[config.mk]
export PLATFORM = ihp-sg13g2
export DESIGN_NAME = regfile_dump_streamer
export DESIGN_NICKNAME = d
export VERILOG_FILES = /design/src/rtl/regfile_dump_streamer.sv
export SDC_FILE = /design/constraint.sdc
export NUM_CORES = 1
export LEC_CHECK = 0
export ABC_AREA = 1
export BUFFER_PORTS_ARGS = -buffer_cell sg13g2_buf_4
export CORE_MARGIN = 25
export CORE_UTILIZATION = 50
export CTS_BUF_LIST = sg13g2_buf_8
export DETAILED_ROUTE_END_ITERATION = 10
export GPL_ROUTABILITY_DRIVEN = 0
export MAX_ROUTING_LAYER = Metal4
export PLACE_DENSITY = 0.73
export SLEW_MARGIN = 40
export SYNTH_ARGS = -nofsm -noshare
export SYNTH_HDL_FRONTEND = slang
export SYNTH_SLANG_ARGS = --single-unit
export TNS_END_PERCENT = 5
[constraint.sdc]
create_clock -name clk -period 1.96 [get_ports clk]
set_input_delay 0.294 -clock clk [delete_from_list [all_inputs] [get_ports clk]]
set_output_delay 0.294 -clock clk [all_outputs]
set_load 0.05 [all_outputs]
[src/rtl/regfile_dump_streamer.sv]
// Walks the register file debug port across x0..x(NUM_REGS-1) and streams a framed big-endian byte dump
// to a UART transmitter over valid/ready, holding the core in halt while the frame is in flight.
module regfile_dump_streamer #(
  parameter int unsigned WIDTH      = 32,
  parameter int unsigned NUM_REGS   = 32,
  parameter logic [7:0]  SYNC_BYTE  = 8'hA5,
  parameter bit          SEND_INDEX = 1'b1
) (
  input  logic             clk,
  input  logic             reset,
  input  logic             start,
  output logic [4:0]       dbg_sel,
  input  logic [WIDTH-1:0] dbg_data,
  output logic [7:0]       tx_data,
  output logic             tx_valid,
  input  logic             tx_ready,
  output logic             busy,
  output logic             halt_req,
  output logic             done
);

  localparam int unsigned NUM_BYTES = WIDTH / 8;
  localparam int unsigned BCW       = (NUM_BYTES > 1) ? $clog2(NUM_BYTES) : 1;
  localparam logic [4:0]     LAST_IDX  = 5'(NUM_REGS - 1);
  localparam logic [BCW-1:0] LAST_BYTE = BCW'(NUM_BYTES - 1);

  localparam logic [2:0] S_IDLE      = 3'd0;
  localparam logic [2:0] S_SEND_SYNC = 3'd1;
  localparam logic [2:0] S_SETTLE    = 3'd2;
  localparam logic [2:0] S_CAPTURE   = 3'd3;
  localparam logic [2:0] S_SEND_IDX  = 3'd4;
  localparam logic [2:0] S_SEND_DATA = 3'd5;
  localparam logic [2:0] S_FINISH    = 3'd6;

  logic [2:0]       state,    state_nxt;
  logic [4:0]       idx,      idx_nxt;
  logic [BCW-1:0]   byte_cnt, byte_cnt_nxt;
  logic [WIDTH-1:0] shift,    shift_nxt;
  logic [WIDTH-1:0] shift_sh;
  logic [4:0]       sel_nxt;
  logic [7:0]       tx_data_nxt;
  logic             tx_valid_nxt;
  logic             busy_nxt;
  logic             done_nxt;
  logic             xfer;

  assign xfer     = tx_valid && tx_ready;
  assign shift_sh = shift << 8;

  // State and all outputs are registered together
  always_ff @(posedge clk or negedge reset) begin
    if (!reset) begin
      state    <= S_IDLE;
      idx      <= '0;
      byte_cnt <= '0;
      shift    <= '0;
      dbg_sel  <= '0;
      tx_data  <= '0;
      tx_valid <= 1'b0;
      busy     <= 1'b0;
      halt_req <= 1'b0;
      done     <= 1'b0;
    end else begin
      state    <= state_nxt;
      idx      <= idx_nxt;
      byte_cnt <= byte_cnt_nxt;
      shift    <= shift_nxt;
      dbg_sel  <= sel_nxt;
      tx_data  <= tx_data_nxt;
      tx_valid <= tx_valid_nxt;
      busy     <= busy_nxt;
      halt_req <= busy_nxt;
      done     <= done_nxt;
    end
  end

  // Next-state and next-output decode
  always_comb begin
    state_nxt    = state;
    idx_nxt      = idx;
    byte_cnt_nxt = byte_cnt;
    shift_nxt    = shift;
    sel_nxt      = dbg_sel;
    tx_data_nxt  = tx_data;
    tx_valid_nxt = tx_valid;
    busy_nxt     = busy;
    done_nxt     = 1'b0;

    case (state)
      S_IDLE: begin
        if (start) begin
          tx_data_nxt  = SYNC_BYTE;
          tx_valid_nxt = 1'b1;
          busy_nxt     = 1'b1;
          idx_nxt      = '0;
          sel_nxt      = '0;
          state_nxt    = S_SEND_SYNC;
        end
      end
      S_SEND_SYNC: begin
        if (xfer) begin
          sel_nxt      = idx;
          tx_valid_nxt = 1'b0;
          state_nxt    = S_SETTLE;
        end
      end
      S_SETTLE: begin
        state_nxt = S_CAPTURE;
      end
      S_CAPTURE: begin
        // dbg_sel has been stable for two cycles here; this is the only sample point
        shift_nxt    = dbg_data;
        byte_cnt_nxt = '0;
        tx_valid_nxt = 1'b1;
        if (SEND_INDEX) begin
          tx_data_nxt = {3'b000, idx};
          state_nxt   = S_SEND_IDX;
        end else begin
          tx_data_nxt = dbg_data[WIDTH-1 -: 8];
          state_nxt   = S_SEND_DATA;
        end
      end
      S_SEND_IDX: begin
        if (xfer) begin
          tx_data_nxt = shift[WIDTH-1 -: 8];
          state_nxt   = S_SEND_DATA;
        end
      end
      S_SEND_DATA: begin
        if (xfer) begin
          shift_nxt    = shift_sh;
          byte_cnt_nxt = BCW'(byte_cnt + 1'b1);
          if (byte_cnt == LAST_BYTE) begin
            tx_valid_nxt = 1'b0;
            if (idx == LAST_IDX) begin
              busy_nxt  = 1'b0;
              done_nxt  = 1'b1;
              sel_nxt   = '0;
              state_nxt = S_FINISH;
            end else begin
              idx_nxt   = 5'(idx + 5'd1);
              sel_nxt   = 5'(idx + 5'd1);
              state_nxt = S_SETTLE;
            end
          end else begin
            tx_data_nxt = shift_sh[WIDTH-1 -: 8];
          end
        end
      end
      S_FINISH: begin
        state_nxt = S_IDLE;
      end
      default: begin
        tx_valid_nxt = 1'b0;
        busy_nxt     = 1'b0;
        sel_nxt      = '0;
        state_nxt    = S_IDLE;
      end
    endcase
  end

endmodule

### Word level (Yosys, flattened, before mapping)

Cells that the tools add are included.

* shifts and indexed selects: 0
* $lt $le $gt $ge: 0
* add/subtract/negate cells: 2
* muxes and demuxes: 39
* div/mod/pow operators: 0
* reduce and logical (&&, ||, !) cells: 15
* bitwise gates (word level): 3
* equal/unequal tests: 16
* $mul: 0

Operators with widths (count)
* case mux 32 bit (2 select lines): 1
* 2-to-1 mux 5 bit: 8
* 2-to-1 mux 32 bit: 1
* 2-to-1 mux 8 bit: 4
* case mux 8 bit (4 select lines): 1
* AND reduction 5 bit: 6
* case mux 5 bit (4 select lines): 1
* 2-to-1 mux 3 bit: 6
* case mux 3 bit (6 select lines): 1
* inequality test 2 bit (second input constant): 8
* 2-to-1 mux 1 bit: 11
* case mux 5 bit (2 select lines): 1
* equality test 3 bit (second input constant): 3
* equality test 3 x 2 -> 1 bit (second input constant): 2
* adder 5 x 1 -> 5 bit (second input constant): 1
* equality test 5 bit (second input constant): 1
* case mux 1 bit (5 select lines): 1
* OR reduction 5 bit: 1
* case mux 2 bit (2 select lines): 1
* nonzero test 2 bit: 2
* nonzero test 4 bit: 1
* OR reduction 4 bit: 1
* equality test 3 x 1 -> 1 bit (second input constant): 1
* logical NOT 3 bit: 1
* other kinds (8): 10

* output and inout port bits: 17
* word-level logic and storage cells: 84
* ROM bits: 0
* register bits after elaboration: 58
* bits in writable memories: 0
* bits in latches: 0
* input port bits: 36
* memories: 0

### Longest topological paths before layout

Gate-level depths: netlist of run 1.

* word-level depth: 5
* depth in mapped cells: 10
* mapped depth without buffers: 9

### Worst setup path before layout of run 1

No wires, ideal clock.

* path type: register to register
* start point: register tx_valid
* end point: register dbg_sel[4]
* stages on the path, launching flop included: 8
* buffers on the path: 0
* setup time: 0.120 ns
* required time: 1.840 ns
* slack: 0.898 ns
* period minus slack after synthesis: 1.062 ns
* data arrival time: 0.943 ns
* cell sequence: dfrbpq_1 -> nand2_2 -> nand3_1 -> nand2_1 -> nor2b_2 -> nand3_1 -> nand2_1 -> nand2_1

* word-level cells in the longest chain between the ends: 3
* elaborated cells between the ends (all ways): 4
* classes of those cells: eq/ne: 2; reduce/logical: 2

RTL lines
* start: declaration: RTL line 15 `output logic tx_valid,`
* start signal: assignment: RTL line 70 `tx_valid <= tx_valid_nxt;`
* logical AND 1 bit *: RTL line 47 `assign xfer = tx_valid && tx_ready;`
* inequality test 2 bit (no line)
* AND reduction 5 bit (no line) *
* end signal: assignment: RTL line 68 `dbg_sel <= sel_nxt;`
* end: declaration: RTL line 12 `output logic [4:0] dbg_sel,`

Mark *: on every way between the ends. The rest lies on a longest branch, timed or not.
A chain may end at the register's enable or synchronous reset.

### Worst setup path after layout of run 1

* start point: register state[2]
* end point: register shift[9]

* word-level cells in the longest chain between the ends: 3
* elaborated cells between the ends (all ways): 6
* classes of those cells: eq/ne: 3; mux: 1; reduce/logical: 2

RTL lines
* start: declaration: RTL line 35 `logic [2:0] state, state_nxt;`
* start signal: assignment: RTL line 64 `state <= state_nxt;`
* equality test 3 bit / equality test 3 x 2 -> 1 bit (equally long branches): RTL line 89 `case (state)`
* inequality test 2 bit (no line) / nonzero test 2 bit (equally long branches)
* AND reduction 2 bit (no line)
* end signal: assignment: RTL line 67 `shift <= shift_nxt;`
* end: declaration: RTL line 38 `logic [WIDTH-1:0] shift, shift_nxt;`

Parallel ways exist; a longest one is shown, timed or not.

==> flow_summary.json, run 1 <==
{
  "worstPathRequired_ps": 2060,
  "ys_warn_count": 1,
  "wl_per_cell_microns": 22.7,
  "area_growth_pct": 19.6,
  "io_buffer_count": 52,
  "fmax_mhz": 626,
  "drv_fanout": 1,
  "die_y_microns": 156,
  "fin_nets": 479,
  "dp_hpwl_microns": 8020,
  "slew_headroom_pct": 88.5,
  "report.final.slew_viol_count": 0,
  "grt_busiest_layer": "Metal2",
  "cts_resized": 0,
  "drc": 0,
  "arrival_ps": 1700,
  "start_util_pct": 52.2,
  "hold_viol_final": 0,
  "antenna_found_initial": 0,
  "drive_gt1_share_pct": 24.6,
  "tightest_slew_ps": 289,
  "h-tree-depth": 4,
  "grt-ovfl-total": 0,
  "grt_max_degree": 17,
  "tap_cells": 0,
  "grt_util_metal2_pct": 15.1,
  "period_share_pct": 81.5,
  "clock-sinks": 58,
  "reg2reg_depth": 9,
  "yosysSeqAreaShare_pct": 50.7,
  "fp-row-count": 27,
  "grt_pass1_vias": 2684,
  "postSynthCellCount": 359,
  "coreArea_sq_mm": 0.0107,
  "dieArea_sq_mm": 0.0243,
  "cts_hold_buf": 0,
  "p_per_area_mw_per_mm2": 394,
  "routed_wl_microns": 10100,
  "hold_class": "in -> reg",
  "hold_depth": 3,
  "synthesis.nets": 395,
  "max-cap-violations": 0,
  "grt_pass1_wl_microns": 16600,
  "crit_path_top_delay_cell": "dfrbpq_1",
  "vdd_drop_max_mv": 4.29,
  "fin_util_pct": 62.4,
  "setup_viol_count_final": 0,
  "crit_type": "reg -> reg",
  "total_power_mw": 2.64,
  "rsz0062_at_grt": "false",
  "use_metal4_pct": 0.0379,
  "die_w_microns": 156,
  "clkLatencyLatePin_ps": 220,
  "violations": "max-fanout violations",
  "grt_usage_pct": 8.56,
  "leakage_nw": 292,
  "slowest_delay_ps": 270,
  "pre_cts_slack_ps": 378,
  "synth_area_per_cell_sq_um": 15.6,
  "crit_fanout": 8,
  "syn_area_sq_mm": 0.00560,
  "crit_path_frequent_cell": "buf_1",
  "clk_pin_slew_worst_paths_ps": 30,
  "via_per_inst": 5.70,
  "dr.pass1.iters": 4,
  "fin_crit_ps": 1600,
  "finalNonFillerCells": 447,
  "cts_tree": "done",
  "fin_skew_ps": 2.97,
  "antenna_cells": 0,
  "drtIter0Drc": 197,
  "tns_ps": 0,
  "postRouteAntennaNets": 0,
  "grt_use_metal3_pct": 10.1,
  "cts_buffers": 17,
  "place_inst": 424,
  "clockBufferDepth": 2,
  "synth.distinct_cells": 28,
  "postCtsSetupRepairBufs": 0,
  "outcome": "complete, but fails checks",
  "fin_ws_ps": 363,
  "root_buffer": "buf_8",
  "crit_chain": "nand3_1 > buf_1 > buf_1 > buf_2 > buf_1 > buf_1 > nor2_1 > a21oi_1 > a21oi_1",
  "synth-seq-cells": 58,
  "worst_setup_path_end_kind": "flip-flop",
  "ioPinCount": 53,
  "dr_total_vias": 2548,
  "worstSetupStartpointType": "flip-flop"
}
-- metrics by stage --
stage / hold slack (ps) / cell area [sq um]
floorplan: 259 / 5600
global placement: 271 / 6270
detailed placement: 276 / 6270
CTS: 226 / 6700
global route: 227 / 6700
finish: 239 / 6700
-- flip-flops by register name, summed over array words and instances, names as in the netlist --
name and count:
byte_cnt 2, dbg_sel 5, done 1, halt_req 1, idx 5, shift 32
state 3, tx_data 8, tx_valid 1
-- Yosys cell counts, drive strengths merged --
cell,n,area (sq um)
dfrbpq,58,2840
a21oi,50,513
a21o,1,12.7
nor4,1,10.9
inv,29,192
nor3,8,79.8
nand3,12,109
nand4,1,10.9
nand2b,16,172
nor2b,13,129
nor2,50,381
nand3b,1,12.7
o21ai,34,308
buf,17,316
nand2,68,512
-- power by group --
| part | internal, mW | switching (mW) | total, mW |
|---|---|---|---|
| sequential | 1.59 | 0 | 1.59 |
| clock | 0.638 | 0.341 | 0.978 |
| combinational | 0.0416 | 0.0291 | 0.0708 |
| total | 2.27 | 0.370 | 2.64 |
-- cell families after synthesis --
group	share of synthesized area, %
AOI/OAI and AO/OA	14.9
DFF	50.7
buffers and inverters	9.07
and+or+nand+nor	25.3
-- placed cells by master (no fill, tap or decap), types with 5 or more instances in the layout --
| master | Yosys | final |
|---|---|---|
| dfrbpq_1 | 58 | 58 |
| nor2_2 | 5 | 5 |
| inv_1 | 22 | 28 |
| nand2b_2 | 5 | 5 |
| nor2b_1 | 10 | 10 |
| buf_4 | 4 | 52 |
| nand2_1 | 63 | 63 |
| nand2b_1 | 11 | 11 |
| a21oi_2 | 11 | 11 |
| a21oi_1 | 39 | 39 |
| nor3_1 | 7 | 7 |
| nand3_1 | 12 | 12 |
| buf_1 | 3 | 26 |
| o21ai_1 | 34 | 34 |
| nor2_1 | 45 | 45 |
| buf_8 | 5 | 17 |
| nand2_2 | 5 | 5 |
-- critical path, delay by kind of cell, from the launching register on --
| kind | cells | cell delay (ps) |
|---|---|---|
| buffers and inverters | 5 | 720 |
| flip-flops | 1 | 270 |
| AO/OA/AOI/OAI | 2 | 120 |
| AND/OR/NAND/NOR | 2 | 350 |
-- final timing paths --
kind                                   from     endpoint  slack [ps]
max in group asynchronous             reset     shift[4]        1130
worst min-delay path            dbg_data[1]     shift[1]         240
min in group asynchronous             reset    shift[18]         290
worst max-delay path               state[2]     shift[9]         360
worst min register to register  byte_cnt[1]  byte_cnt[1]         280
worst max register to register     state[2]     shift[9]         360
-- per-layer routing --
metal	wire length, microns	up-vias
Metal1	-	1382
Metal4	181	0
Metal5	0	-
Metal2	5310	1132
Metal3	4640	34
-- final cells by class --
| type | instances | area, sq um |
|---|---|---|
| clock inverters | 6 | 32.7 |
| inverters | 29 | 192 |
| clock buffers | 17 | 401 |
| repair buffers | 82 | 980 |
| multi-input cells | 255 | 2250 |
| fillers | 583 | 4030 |
| flip-flops and latches | 58 | 2840 |
No activity file was read; power rests on OpenSTA's default activity.
==> run 2, diff against run 1 <==
- ABC_AREA: 1 -> 0
- PLACE_DENSITY: 0.73 -> 0.76
- clock period: 1.96 -> 1.39 ns (I/O delays scaled with it)
==> run 2 against run 1 <==
Against the previous run:
- the run still ends with max-fanout violations unresolved
- fmax grew 26%
- register-to-register slack worse by 240 ps
- synthesized cell count is 20% lower
- via count fell by 12%
- clock power up 40%
==> flow_summary.json, run 2 <==
{
  "outcome": "complete, but fails checks",
  "violations": "max-fanout violations",
  "synth_area_per_cell_sq_um": 19.6,
  "drive_gt1_share_pct": 21.1,
  "dieArea_sq_mm": 0.0243,
  "io_buffer_count": 52,
  "drc": 0,
  "coreArea_sq_mm": 0.0107,
  "fin_nets": 412,
  "fin_ws_ps": 124,
  "crit_type": "reg -> reg",
  "synth-seq-cells": 58,
  "report.final.slew_viol_count": 0,
  "finalNonFillerCells": 380,
  "hold_viol_final": 0,
  "die_y_microns": 156,
  "max-cap-violations": 0,
  "setup_viol_count_final": 0,
  "synthesis.nets": 322,
  "postCtsSetupRepairBufs": 0,
  "max_flop_register": "shift",
  "drtIter0Drc": 143,
  "synth_area_leaders": "dfrbpq_1 51%, mux2_1 18%, o21ai_1 5.4%, nand2_1 3.6%, buf_16 2.4%",
  "worstSetupStartpointType": "flip-flop",
  "grt_max_degree": 17,
  "r2r_start": "state[0]",
  "clockBufferDepth": 2,
  "place_inst": 357,
  "largest_reg_flops": 32,
  "arrival_ps": 1370,
  "tns_ps": 0,
  "ioPinCount": 53,
  "mostFrequentLayoutCells": "58 x dfrbpq_1, 57 x mux2_1, 53 x buf_4",
  "grt_pass1_vias": 2407,
  "antenna_found_initial": 0,
  "ff2ff_setup_slack_ps": 120,
  "leakage_nw": 301,
  "clock-sinks": 58,
  "fin_skew_ps": 3.30,
  "postSynthCellCount": 286,
  "dr_total_vias": 2241,
  "antenna_cells": 0,
  "synth_top_area_cell": "dfrbpq_1",
  "pre_cts_slack_ps": 92.3,
  "layout_commonest_cell": "dfrbpq_1",
  "fin_crit_ps": 1270,
  "total_power_mw": 6.83,
  "start_util_pct": 52.2,
  "grt_pass1_wl_microns": 15900,
  "fmax_mhz": 790,
  "ys_warn_count": 1,
  "cts_resized": 0,
  "wl_per_cell_microns": 25.9,
  "synth_top_area_share_pct": 50.8,
  "grt_usage_pct": 8.29,
  "vdd_drop_max_mv": 7.61,
  "synth.distinct_cells": 30,
  "tightest_slew_ps": 270,
  "root_buffer": "buf_8",
  "top_regs": "shift (32), tx_data (8)",
  "fp-row-count": 27,
  "routed_wl_microns": 9850,
  "slew_headroom_pct": 89.2,
  "cts_buffers": 17,
  "h-tree-depth": 4,
  "grt-ovfl-total": 0,
  "worstPathRequired_ps": 1490,
  "die_w_microns": 156,
  "rsz0062_at_grt": "false",
  "crit_start": "state[0]",
  "synth_ff_type": "dfrbpq_1",
  "drv_fanout": 1,
  "critPathCapture": "dbg_sel[2]",
  "dp_hpwl_microns": 7830,
  "hold_class": "in -> reg",
  "reg2reg_depth": 6,
  "via_per_inst": 5.90,
  "dr.pass1.iters": 4,
  "p_per_area_mw_per_mm2": 1010,
  "fin_util_pct": 62.8,
  "worst_setup_path_end_kind": "flip-flop",
  "cts_hold_buf": 0,
  "r2r_end": "dbg_sel[2]",
  "n_fill_cell": 530,
  "postRouteAntennaNets": 0,
  "tap_cells": 0,
  "synth_most_common_cell": "dfrbpq_1",
  "syn_area_sq_mm": 0.00560,
  "crit_fanout": 8,
  "clkLatencyLatePin_ps": 220,
  "period_share_pct": 91.1,
  "ys_top_cells_by_count": "58 x dfrbpq_1, 57 x mux2_1, 33 x o21ai_1",
  "area_growth_pct": 20.5,
  "clk_pin_slew_worst_paths_ps": 30,
  "cts_tree": "done",
  "yosysSeqAreaShare_pct": 50.8
}
==> run 2: cell count changes after synthesis, sizes merged, moves of 4 or more <==
cell | previous run | this run
a22oi | 0 | 4
nor2b | 13 | 3
nand3 | 12 | 7
a21oi | 50 | 11
nand2b | 16 | 11
mux2 | 0 | 57
nand2 | 68 | 28
a21o | 1 | 5
nor3 | 8 | 2
inv | 29 | 15
nor2 | 50 | 13
==> run 2: stage by stage <==
| step | instance area [sq um] | hold WS, ps |
|---|---|---|
| after floorplan | 5600 | 281 |
| after global placement | 6310 | 292 |
| after detailed placement | 6310 | 295 |
| after CTS | 6740 | 134 |
| after global routing | 6740 | 126 |
| final | 6740 | 148 |
==> run 2: worst min-delay path by stage <==
stage	slack, ps	end	from	cells past startpoint
CTS	130	shift[2]	dbg_data[2]	3
detailed placement	290	shift[3]	shift[3]	2
global route	130	shift[4]	dbg_data[4]	3
floorplan	280	shift[0]	shift[0]	2
finish	150	shift[4]	dbg_data[4]	3
global placement	290	shift[3]	shift[3]	2
==> run 2: area by class of cell <==
cell class / count / area (sq um) / share of cell area [%]
clock buffers: 17 / 401 / 5.95
clock inverters: 6 / 32.7 / 0.485
inverters: 15 / 81.6 / 1.21
multi-input cells: 195 / 2330 / 34.6
flip-flops and latches: 58 / 2840 / 42.2
repair buffers: 89 / 1050 / 15.6
==> run 2: kinds of logic (layout without fill, tap and decap cells) <==
kind of cell           Yosys count  count (layout)  share of synthesized area (%)
AO/OA/AOI/OAI                   53              53                           9.08
AND/OR/NAND/NOR                 81              81                           13.0
multiplexers                    57              57                           18.5
buffers and inverters           33             127                           7.59
XOR/XNOR                         4               4                           1.04
flip-flops                      58              58                           50.8
==> run 2: critical path, cell delays in order (launching register included) <==
cell	delay, ps
dfrbpq_1	240
buf_1	180
buf_1	140
nor2_1	60
nand3b_1	80
nand3_1	250
mux2_1	190
==> run 2: power breakdown <==
group	total, mW	switching [mW]	internal [mW]
sequential	3.42	0.270	3.15
combinational	2.03	0.977	1.05
clock	1.37	0.475	0.899
==> run 2: routing by layer <==
metal | vias to the layer above | share of wire (%) | routed length, microns | track usage, %
Metal3 | 43 | 44 | 4330 | 9.37
Metal4 | 0 | 2.5 | 249 | 0.132
Metal1 | 1225 | - | - | -
Metal2 | 973 | 53 | 5270 | 15.0
Metal5 | - | 0 | 0 | -
